`src/rtl/gray_to_rgb_serializer_if.sv`:
```
// Pixel-in / byte-out handshake bundle for the grayscale-to-RGB serializer.
// The slave modport is the serializer's view; the master modport is the driving side.
interface gray_to_rgb_serializer_if #(
  parameter int P_SUBPIXEL_DEPTH = 8
);
  logic [P_SUBPIXEL_DEPTH-1:0] I_PIXEL;
  logic                        I_PIXEL_VALID;
  logic                        I_FRAME_START;
  logic                        O_PIXEL_READY;
  logic [P_SUBPIXEL_DEPTH-1:0] O_BYTE;
  logic [1:0]                  O_BYTE_CHANNEL;
  logic                        O_BYTE_VALID;
  logic                        I_BYTE_READY;
  logic                        O_FRAME_START;
  logic [15:0]                 O_PIXEL_COUNT;

  modport slave (
    input  I_PIXEL, I_PIXEL_VALID, I_FRAME_START, I_BYTE_READY,
    output O_PIXEL_READY, O_BYTE, O_BYTE_CHANNEL, O_BYTE_VALID, O_FRAME_START, O_PIXEL_COUNT
  );

  modport master (
    output I_PIXEL, I_PIXEL_VALID, I_FRAME_START, I_BYTE_READY,
    input  O_PIXEL_READY, O_BYTE, O_BYTE_CHANNEL, O_BYTE_VALID, O_FRAME_START, O_PIXEL_COUNT
  );
endinterface

```
`src/rtl/gray_to_rgb_serializer.sv`:
```
// Expands each grayscale pixel into three identical channel bytes (R,G,B or B,G,R),
// with a one-entry skid buffer so a following pixel can stream in with no idle beat.
module gray_to_rgb_serializer #(
  parameter int P_SUBPIXEL_DEPTH = 8,
  parameter bit P_ORDER_BGR      = 1'b0
) (
  input logic                     I_CLK,
  input logic                     I_RESET,
  gray_to_rgb_serializer_if.slave bus
);

  localparam logic [1:0] ST_IDLE   = 2'd0;
  localparam logic [1:0] ST_SEND_0 = 2'd1;
  localparam logic [1:0] ST_SEND_1 = 2'd2;
  localparam logic [1:0] ST_SEND_2 = 2'd3;

  function automatic logic [1:0] channel_of(input logic [1:0] st);
    case (st)
      ST_SEND_0: channel_of = P_ORDER_BGR ? 2'd2 : 2'd0;
      ST_SEND_1: channel_of = 2'd1;
      ST_SEND_2: channel_of = P_ORDER_BGR ? 2'd0 : 2'd2;
      default:   channel_of = 2'd0;
    endcase
  endfunction

  logic [1:0]                  state_r;
  logic [P_SUBPIXEL_DEPTH-1:0] cur_pix_r;
  logic                        cur_fs_r;
  logic [P_SUBPIXEL_DEPTH-1:0] skid_pix_r;
  logic                        skid_fs_r;
  logic                        skid_full_r;
  logic [15:0]                 count_r;
  logic                        byte_valid_r;
  logic [1:0]                  byte_channel_r;
  logic                        frame_start_r;

  logic                        ready_s;
  logic                        accept_s;
  logic                        beat_s;
  logic [1:0]                  state_nxt_s;
  logic [P_SUBPIXEL_DEPTH-1:0] cur_pix_nxt_s;
  logic                        cur_fs_nxt_s;
  logic [P_SUBPIXEL_DEPTH-1:0] skid_pix_nxt_s;
  logic                        skid_fs_nxt_s;
  logic                        skid_full_nxt_s;
  logic [15:0]                 count_nxt_s;

  assign ready_s  = ~skid_full_r & ~I_RESET;
  assign accept_s = bus.I_PIXEL_VALID & ready_s;
  assign beat_s   = byte_valid_r & bus.I_BYTE_READY;

  // Next-state, storage and counter decode for one pixel beat sequence.
  always_comb begin
    state_nxt_s     = state_r;
    cur_pix_nxt_s   = cur_pix_r;
    cur_fs_nxt_s    = cur_fs_r;
    skid_pix_nxt_s  = skid_pix_r;
    skid_fs_nxt_s   = skid_fs_r;
    skid_full_nxt_s = skid_full_r;
    count_nxt_s     = count_r;
    case (state_r)
      ST_IDLE: begin
        if (accept_s) begin
          cur_pix_nxt_s = bus.I_PIXEL;
          cur_fs_nxt_s  = bus.I_FRAME_START;
          state_nxt_s   = ST_SEND_0;
        end else begin
          state_nxt_s   = ST_IDLE;
        end
      end
      ST_SEND_0, ST_SEND_1: begin
        if (beat_s) begin
          state_nxt_s = (state_r == ST_SEND_0) ? ST_SEND_1 : ST_SEND_2;
        end else begin
          state_nxt_s = state_r;
        end
        if (accept_s) begin
          skid_pix_nxt_s  = bus.I_PIXEL;
          skid_fs_nxt_s   = bus.I_FRAME_START;
          skid_full_nxt_s = 1'b1;
        end else begin
          skid_full_nxt_s = skid_full_r;
        end
      end
      ST_SEND_2: begin
        if (beat_s) begin
          // A frame-start pixel restarts the count at itself.
          count_nxt_s = cur_fs_r ? 16'd1 : (count_r + 16'd1);
          if (skid_full_r) begin
            cur_pix_nxt_s   = skid_pix_r;
            cur_fs_nxt_s    = skid_fs_r;
            skid_full_nxt_s = 1'b0;
            skid_fs_nxt_s   = 1'b0;
            state_nxt_s     = ST_SEND_0;
          end else if (accept_s) begin
            cur_pix_nxt_s   = bus.I_PIXEL;
            cur_fs_nxt_s    = bus.I_FRAME_START;
            state_nxt_s     = ST_SEND_0;
          end else begin
            state_nxt_s     = ST_IDLE;
          end
        end else if (accept_s) begin
          skid_pix_nxt_s  = bus.I_PIXEL;
          skid_fs_nxt_s   = bus.I_FRAME_START;
          skid_full_nxt_s = 1'b1;
        end else begin
          state_nxt_s     = ST_SEND_2;
        end
      end
      default: begin
        state_nxt_s = ST_IDLE;
      end
    endcase
  end

  // State, storage and registered output update; reset wins over any handshake.
  always_ff @(posedge I_CLK) begin
    if (I_RESET) begin
      state_r        <= ST_IDLE;
      cur_pix_r      <= {P_SUBPIXEL_DEPTH{1'b0}};
      cur_fs_r       <= 1'b0;
      skid_pix_r     <= {P_SUBPIXEL_DEPTH{1'b0}};
      skid_fs_r      <= 1'b0;
      skid_full_r    <= 1'b0;
      count_r        <= 16'd0;
      byte_valid_r   <= 1'b0;
      byte_channel_r <= 2'd0;
      frame_start_r  <= 1'b0;
    end else begin
      state_r        <= state_nxt_s;
      cur_pix_r      <= cur_pix_nxt_s;
      cur_fs_r       <= cur_fs_nxt_s;
      skid_pix_r     <= skid_pix_nxt_s;
      skid_fs_r      <= skid_fs_nxt_s;
      skid_full_r    <= skid_full_nxt_s;
      count_r        <= count_nxt_s;
      byte_valid_r   <= (state_nxt_s != ST_IDLE);
      byte_channel_r <= channel_of(state_nxt_s);
      frame_start_r  <= (state_nxt_s == ST_SEND_0) & cur_fs_nxt_s;
    end
  end

  assign bus.O_PIXEL_READY  = ready_s;
  assign bus.O_BYTE         = cur_pix_r;
  assign bus.O_BYTE_CHANNEL = byte_channel_r;
  assign bus.O_BYTE_VALID   = byte_valid_r;
  assign bus.O_FRAME_START  = frame_start_r;
  assign bus.O_PIXEL_COUNT  = count_r;

endmodule

```
`src/flat_wrapper.sv`:
```
// flat-port wrapper written by rule: the top's interface ports become plain ports
module gray_to_rgb_serializer_flat 
#(
  parameter int P_SUBPIXEL_DEPTH = 8,
  parameter bit P_ORDER_BGR      = 1'b0
)
  (I_CLK, I_RESET, bus_I_PIXEL, bus_I_PIXEL_VALID, bus_I_FRAME_START, bus_I_BYTE_READY, bus_O_PIXEL_READY, bus_O_BYTE, bus_O_BYTE_CHANNEL, bus_O_BYTE_VALID, bus_O_FRAME_START, bus_O_PIXEL_COUNT);
  gray_to_rgb_serializer_if #(.P_SUBPIXEL_DEPTH(P_SUBPIXEL_DEPTH)) bus_i ();
  input logic I_CLK;
  input logic I_RESET;
  input wire logic [$bits(bus_i.I_PIXEL)-1:0] bus_I_PIXEL;
  input wire logic [$bits(bus_i.I_PIXEL_VALID)-1:0] bus_I_PIXEL_VALID;
  input wire logic [$bits(bus_i.I_FRAME_START)-1:0] bus_I_FRAME_START;
  input wire logic [$bits(bus_i.I_BYTE_READY)-1:0] bus_I_BYTE_READY;
  output wire logic [$bits(bus_i.O_PIXEL_READY)-1:0] bus_O_PIXEL_READY;
  output wire logic [$bits(bus_i.O_BYTE)-1:0] bus_O_BYTE;
  output wire logic [$bits(bus_i.O_BYTE_CHANNEL)-1:0] bus_O_BYTE_CHANNEL;
  output wire logic [$bits(bus_i.O_BYTE_VALID)-1:0] bus_O_BYTE_VALID;
  output wire logic [$bits(bus_i.O_FRAME_START)-1:0] bus_O_FRAME_START;
  output wire logic [$bits(bus_i.O_PIXEL_COUNT)-1:0] bus_O_PIXEL_COUNT;
  assign bus_i.I_PIXEL = bus_I_PIXEL;
  assign bus_i.I_PIXEL_VALID = bus_I_PIXEL_VALID;
  assign bus_i.I_FRAME_START = bus_I_FRAME_START;
  assign bus_i.I_BYTE_READY = bus_I_BYTE_READY;
  assign bus_O_PIXEL_READY = bus_i.O_PIXEL_READY;
  assign bus_O_BYTE = bus_i.O_BYTE;
  assign bus_O_BYTE_CHANNEL = bus_i.O_BYTE_CHANNEL;
  assign bus_O_BYTE_VALID = bus_i.O_BYTE_VALID;
  assign bus_O_FRAME_START = bus_i.O_FRAME_START;
  assign bus_O_PIXEL_COUNT = bus_i.O_PIXEL_COUNT;
  gray_to_rgb_serializer #(.P_SUBPIXEL_DEPTH(P_SUBPIXEL_DEPTH), .P_ORDER_BGR(P_ORDER_BGR)) u_core (.I_CLK(I_CLK), .I_RESET(I_RESET), .bus(bus_i));
endmodule
```
`config.mk`:
```
export PLATFORM = asap7
export DESIGN_NAME = gray_to_rgb_serializer_flat
export DESIGN_NICKNAME = d
export VERILOG_FILES = /design/src/rtl/gray_to_rgb_serializer_if.sv /design/src/rtl/gray_to_rgb_serializer.sv /design/src/flat_wrapper.sv
export SDC_FILE = /design/constraint.sdc
export NUM_CORES = 1
export LEC_CHECK = 0
export BUFFER_PORTS_ARGS = -buffer_cell BUFx2_ASAP7_75t_R
export CAP_MARGIN = 20
export CORE_MARGIN = 1.2
export CORE_UTILIZATION = 50
export CORNER = WC
export DETAILED_ROUTE_END_ITERATION = 8
export GPL_TIMING_DRIVEN = 0
export PLACE_DENSITY = 0.73
export SKIP_LAST_GASP = 1
export SYNTH_ARGS = -nofsm -noshare
export SYNTH_HDL_FRONTEND = slang
export SYNTH_SLANG_ARGS = --single-unit
```
`constraint.sdc`:
```
# times in ps, capacitances in fF
create_clock -name I_CLK -period 780 [get_ports I_CLK]
set_clock_uncertainty 10 [all_clocks]
set_input_delay 39 -clock I_CLK [delete_from_list [all_inputs] [get_ports I_CLK]]
set_output_delay 39 -clock I_CLK [all_outputs]
set_load 2 [all_outputs]
```
==> results.yml, run 1 <==
final_layout:
  nFillCells: 369
  fin_util: 0.609
  antenna_cells: 0
  final_common_cell: "BUFx2"
  drive_gt1_frac: 0.425
  mostFrequentLayoutCells: "77 x BUFx2, 45 x INVx1, 41 x DFFHQNx1, 20 x AO21x1, 19 x OA211x2"
  area_growth_pct: 17.3
  final_cells: 371
  nets: 325
worst_setup_path:
  cpPeakStageDelay_ps: 117
  required_ps: 830
  cp_cell_sequence: "OR4x2 > OR5x1 > OR4x1 > AOI221x1"
  critical-path-top-delay-family: "simple AND/OR/NAND/NOR gates"
  end_kind: "register"
  critPathBufInv: 0
  crit_slowest_cell: "DFFHQNx1"
  cp_max_fo: 6
  critPathKind: "register to register"
  crit_arrival_ps: 486
  start_kind: "register"
synthesis:
  synth_area_um2: 32.5
  yosysSeqAreaShare: 0.368
  avgSynthCellArea_um2: 0.124
  syn_inst: 261
  synth-warning-count: 1
  ys_ff_latch: 41
  syn-num-nets: 274
  synth.distinct_cells: 32
global_route:
  grt_pass1_wl_mm: 1.00
  grt_max_degree: 14
  overflow: 0
  gr-usage-all-layers: 0.0689
  grt_pass1_vias: 2315
die:
  design.core.area_um2: 62.6
  rows: 29
  pin_count: 42
  die_w_um: 10.5
  dieArea_um2: 109
  initial_core_util: 0.519
  die_h_um: 10.5
flow_run:
  cap_violations: 0
sta:
  post-route-period-util: 0.560
  grt_setup_unrepaired: "false"
  tightest_slew_ps: 95.1
  max_freq_mhz: 2290
  tns_ps: 0
  finalMaxSlewViolations: 0
  setup_viol: 0
  relSlewSlack: 0.703
  period_minus_slack_ps: 437
  hold_violations: 0
routing:
  wirelength_um: 608
  drc: 0
  dr_total_vias: 2433
  viasPerCell: 6.56
  drtIter0Drc: 46
  post_drt_wl_per_cell_um: 1.64
  first_pass_iters: 4
  ant_nets: 0
run_status:
  status: "complete, no violations"
cts:
  cts_tree: "done"
  cts_setup_buffers: 0
  ctsHoldBuffers: 3
  cts_num_sinks: 41
  numCtsBuffers: 5
  cts_resized: 0
  htreeDepth: 2
  path_clk_slew_ps: 60
  clk_path_buf_depth: 2
  clk_latency_ps: 82
  clock-root-buffer: "BUFx2"
place:
  dp.cells: 360
  port_buffers: 41
  hpwl_um: 465
  place.gp.congestion: 0.539
pwr:
  power_density_nw_per_um2: 2610
  ir_drop_v: 0.000591
  cellLeakagePower_uw: 0.489
min_path:
  holdCritPathClass: "input port to register"
==> per-stage QoR <==
stage / area [µm²] / worst slack, ps / power, µW / hold WS (ps)
final: 38.1 / 343 / 99.6 / 6.44
after global routing: 38.1 / 330 / 103 / 2.09
after CTS: 38.1 / 345 / 100 / 2.44
after detailed placement: 37.2 / 356 / 74.7 / 58.3
after global placement: 37.2 / 355 / 74.6 / 58.2
after floorplan: 32.5 / 371 / 70.4 / 20.3
==> worst register-to-register path, stage by stage (launching register included) <==
cell and delay [ps]:
DFFHQNx1 117, OR4x2 95, OR5x1 103, OR4x1 68
AOI221x1 23
==> sequential cells by signal, indices dropped and copies added (netlist names) <==
signal	flops
u_core.bus.O_PIXEL_COUNT	16
u_core.skid_full_r	1
u_core.cur_fs_r	1
u_core.bus.O_BYTE_VALID	1
u_core.skid_fs_r	1
u_core.bus.O_BYTE_CHANNEL	2
u_core.bus.O_FRAME_START	1
u_core.skid_pix_r	8
u_core.state_r	2
u_core.bus.O_BYTE	8
==> worst paths after layout <==
| kind | from | endpoint | slack (ps) | cells past startpoint |
|---|---|---|---|---|
| setup / recovery | u_core.bus.O_PIXEL_COUNT[3] | u_core.bus.O_PIXEL_COUNT[13] | 343 | 4 |
| hold / removal | bus_I_FRAME_START | u_core.skid_fs_r | 6 | 4 |
| setup reg to reg | u_core.bus.O_PIXEL_COUNT[3] | u_core.bus.O_PIXEL_COUNT[13] | 343 | 4 |
| hold reg to reg | u_core.bus.O_PIXEL_COUNT[14] | u_core.bus.O_PIXEL_COUNT[14] | 82 | 1 |
==> cells in the mapped netlist <==
master / instances / area share
INVx1: 45 / 0.061
DFFHQNx1: 41 / 0.37
BUFx2: 28 / 0.063
AO21x1: 20 / 0.054
OA211x2: 19 / 0.068
OR3x1: 15 / 0.040
AND3x1: 12 / 0.032
AO32x1: 9 / 0.032
AND2x2: 8 / 0.022
OAI21x1: 7 / 0.025
OR4x1: 7 / 0.022
OA21x2: 5 / 0.016
AND5x1: 4 / 0.014
BUFx3: 4 / 0.011
NOR2x1: 4 / 0.011
OA31x2: 4 / 0.027
XNOR2x2: 4 / 0.020
AO31x2: 3 / 0.022
AOI221x1: 3 / 0.019
NAND2x1: 3 / 0.0081
NOR3x1: 3 / 0.015
OR2x2: 2 / 0.0054
OR5x1: 2 / 0.0072
AND4x1: 1 / 0.0031
AO221x1: 1 / 0.0045
AO33x2: 1 / 0.0045
AOI211x1: 1 / 0.0054
AOI21x1: 1 / 0.0036
INVx2: 1 / 0.0018
NAND3x1: 1 / 0.0049
OA221x2: 1 / 0.0072
OR4x2: 1 / 0.0036
==> routing by layer <==
layer  track usage  up-vias  share of wire  wire length (µm)
M1               -     1006              -                 -
M2           0.147     1278           0.39               235
M3           0.139      120           0.50               304
M4          0.0230       29          0.074                45
M5          0.0243        0          0.038                23
M6               0        0              0                 0
M7               0        -              0                 0
==> where the power goes <==
part / switching [µW] / total [µW] / leakage (µW) / internal (µW)
logic: 10.0 / 20.1 / 0.372 / 9.70
clock network: 16.5 / 26.8 / 0.0111 / 10.3
registers: 0.601 / 52.6 / 0.106 / 51.9
total: 27.2 / 99.6 / 0.489 / 71.9
==> layout make-up <==
class	instances	area, µm²	share of cell area
buffer	32	2.39	0.0628
clock buffer	6	0.569	0.0149
clock inverter	2	0.146	0.00383
inverter	46	2.03	0.0532
multi-input combinational	142	16.1	0.423
sequential	41	12.0	0.314
tap	58	1.69	0.0444
timing repair buffer	44	3.21	0.0842
==> cells by family (layout without fill, tap and decap cells) <==
kind of cell,count (synthesis),in the layout,synth area share
AO/OA/AOI/OAI,75,75,0.288
XOR/XNOR,4,4,0.0197
buffers and inverters,78,130,0.136
flip-flops,41,41,0.368
AND/OR/NAND/NOR,63,63,0.189
Power figures use the tool's default switching activity.
==> inputs of run 2 (changes only) <==
ABC_AREA = 1   (was default)
PLACE_DENSITY = 0.74   (was 0.73)
clock period = 430 ps   (was 780 ps; I/O delays follow)
==> run 2 against run 1 <==
  * Global-route usage shrank 0.56 points
  * Die area shrank 4.3%
  * Critical endpoint is now u_core.bus.O_BYTE[5]
  * Sequential cell count is the same
  * Largest power group unchanged
  * First-iteration DRC count shrank 22%
==> results.yml, run 2 <==
run_status:
  status: "complete, no violations"
final_layout:
  drive_gt1_frac: 0.390
  mostFrequentLayoutCells: "71 x BUFx2, 42 x INVx1, 41 x DFFHQNx1, 28 x NOR2x1, 23 x AOI21x1"
  multiInputGateArea_um2: 15.3
  antenna_cells: 0
  final_common_cell: "BUFx2"
  largest_reg_flops: 16
  fin_util: 0.639
  seq_area_um2: 12.0
  nets: 330
  area_growth_pct: 22.3
  nFillCells: 318
worst_setup_path:
  crit_arrival_ps: 468
  crit_slowest_cell: "DFFHQNx1"
  critPathKind: "register to register"
  ff2ff_setup_slack_ps: 14
  end_kind: "register"
  cp_max_fo: 10
  required_ps: 482
  cp_cell_sequence: "AND2x2 > INVx1 > NAND2x2 > INVx2 > AO21x1 > BUFx6f > BUFx12f > AOI21x1 > OA21x2"
  cpPeakStageDelay_ps: 111
  start_kind: "register"
place:
  port_buffers: 41
  place.gp.congestion: 0.549
  hpwl_um: 393
cts:
  path_clk_slew_ps: 56
  cts_tree: "done"
  htreeDepth: 2
  clk_latency_ps: 82
  clk_path_buf_depth: 2
  clock-root-buffer: "BUFx2"
  numCtsBuffers: 5
  cts_num_sinks: 41
sta:
  setup_viol: 0
  hold_violations: 0
  tightest_slew_ps: 87.8
  max_freq_mhz: 2410
  relSlewSlack: 0.726
  finalMaxSlewViolations: 0
  post-route-period-util: 0.967
  grt_setup_unrepaired: "false"
  tns_ps: 0
  period_minus_slack_ps: 416
routing:
  dr_total_vias: 2132
  post_drt_wl_per_cell_um: 1.35
  drtIter0Drc: 36
  first_pass_iters: 2
  drc: 0
  wirelength_um: 504
  ant_nets: 0
  viasPerCell: 5.70
flow_run:
  cap_violations: 0
synthesis:
  synthArstFlopShare: 0
  syn-num-nets: 261
  synth_flop_cell: "DFFHQNx1"
  syn_inst: 248
  synth_area_um2: 30.7
  yosysSeqAreaShare: 0.390
  synth_area_leaders: "DFFHQNx1 39%, AOI21x1 8.7%, NOR2x1 8.0%, OA21x2 6.7%, INVx1 6.0%"
  yosysTopAreaCellShare: 0.390
  synth.distinct_cells: 28
  synth-warning-count: 1
  ys_ff_latch: 41
  synth_common_cells: "42 x INVx1, 41 x DFFHQNx1, 28 x NOR2x1"
  yosys.area.top_type: "DFFHQNx1"
  avgSynthCellArea_um2: 0.124
  yosysMostFrequentCell: "INVx1"
die:
  pin_count: 42
  rows: 28
  die_w_um: 10.2
  dieArea_um2: 105
  design.core.area_um2: 58.8
  initial_core_util: 0.522
  die_h_um: 10.2
global_route:
  grt_pass1_vias: 2109
  gr-usage-all-layers: 0.0633
  grt_max_degree: 13
  overflow: 0
  grt_pass1_wl_um: 852
pwr:
  cellLeakagePower_uw: 0.487
  power_density_nw_per_um2: 4420
  ir_drop_v: 0.00111
min_path:
  holdCritPathClass: "input port to register"
## run 2: cell count changes after synthesis, sizes merged, moves of 7 or more
cell / delta
AOI21: +22
OA211: -17
BUF: -23
OA21: +15
NAND2: +19
OR3: -12
AO32: -9
NOR2: +28
OR4: -7
## run 2: metrics by stage
step | cells | hold slack [ps] | total power, µW | instance area, µm² | setup WS, ps
finish | 374 | 5.92 | 166 | 37.5 | 14.3
global placement | 345 | 56.3 | 124 | 35.3 | 17.1
global route | 374 | 3.99 | 171 | 37.5 | 0.760
floorplan | 248 | 28.6 | 118 | 30.7 | 36.8
detailed placement | 345 | 56.2 | 124 | 35.3 | 15.1
CTS | 371 | 5.43 | 167 | 37.3 | 9.59
## run 2: timing repair
action | CTS | global route
endpoints found under the setup margin | 0 | 5
hold endpoints to repair | 20 | 0
setup buffers | 0 | 3
resized for setup | 0 | 0
hold buffers | 18 | 0
## run 2: power breakdown
part	internal, µW	switching (µW)	leakage [µW]
Combinational	13.1	13.3	0.374
Clock	15.2	28.9	0.00860
Sequential	92.7	2.41	0.105
Total	121	44.6	0.487
## run 2: critical path, delay by kind of cell (launching register included)
family	cells	cell delay [ps]
flops	1	111
compound gates	3	87
simple gates	2	79
buf+inv	4	109
## run 2: cell type report
cell class / count / area share
clock buffers: 7 / 0.0148
multi-input cells: 149 / 0.406
repair buffers: 62 / 0.122
well taps: 56 / 0.0435
inverters: 49 / 0.0610
clock inverters: 1 / 0.00194
flip-flops and latches: 41 / 0.318
plain buffers: 9 / 0.0318
## run 2: path summary, 6_finish.rpt
check / cells past startpoint / to / from
worst max-delay path: 9 / u_core.bus.O_BYTE[5] / u_core.state_r[0]
worst min-delay path: 4 / u_core.state_r[1] / I_RESET
worst max register to register: 9 / u_core.bus.O_BYTE[5] / u_core.state_r[0]
worst min register to register: 1 / u_core.bus.O_PIXEL_COUNT[10] / u_core.bus.O_PIXEL_COUNT[10]
## run 2: per-layer routing
| layer | track usage | routed length [µm] |
|---|---|---|
| M2 | 0.134 | 205 |
| M3 | 0.125 | 235 |
| M4 | 0.0283 | 44 |
| M5 | 0.0219 | 19 |
| M6 | 0 | 0 |
| M7 | 0 | 0 |
## run 2: cell families after synthesis
kind of cell    Yosys count  synth area share
buf+inv                  58             0.114
compound gates           70             0.242
simple gates             79             0.255
flops                    41             0.390
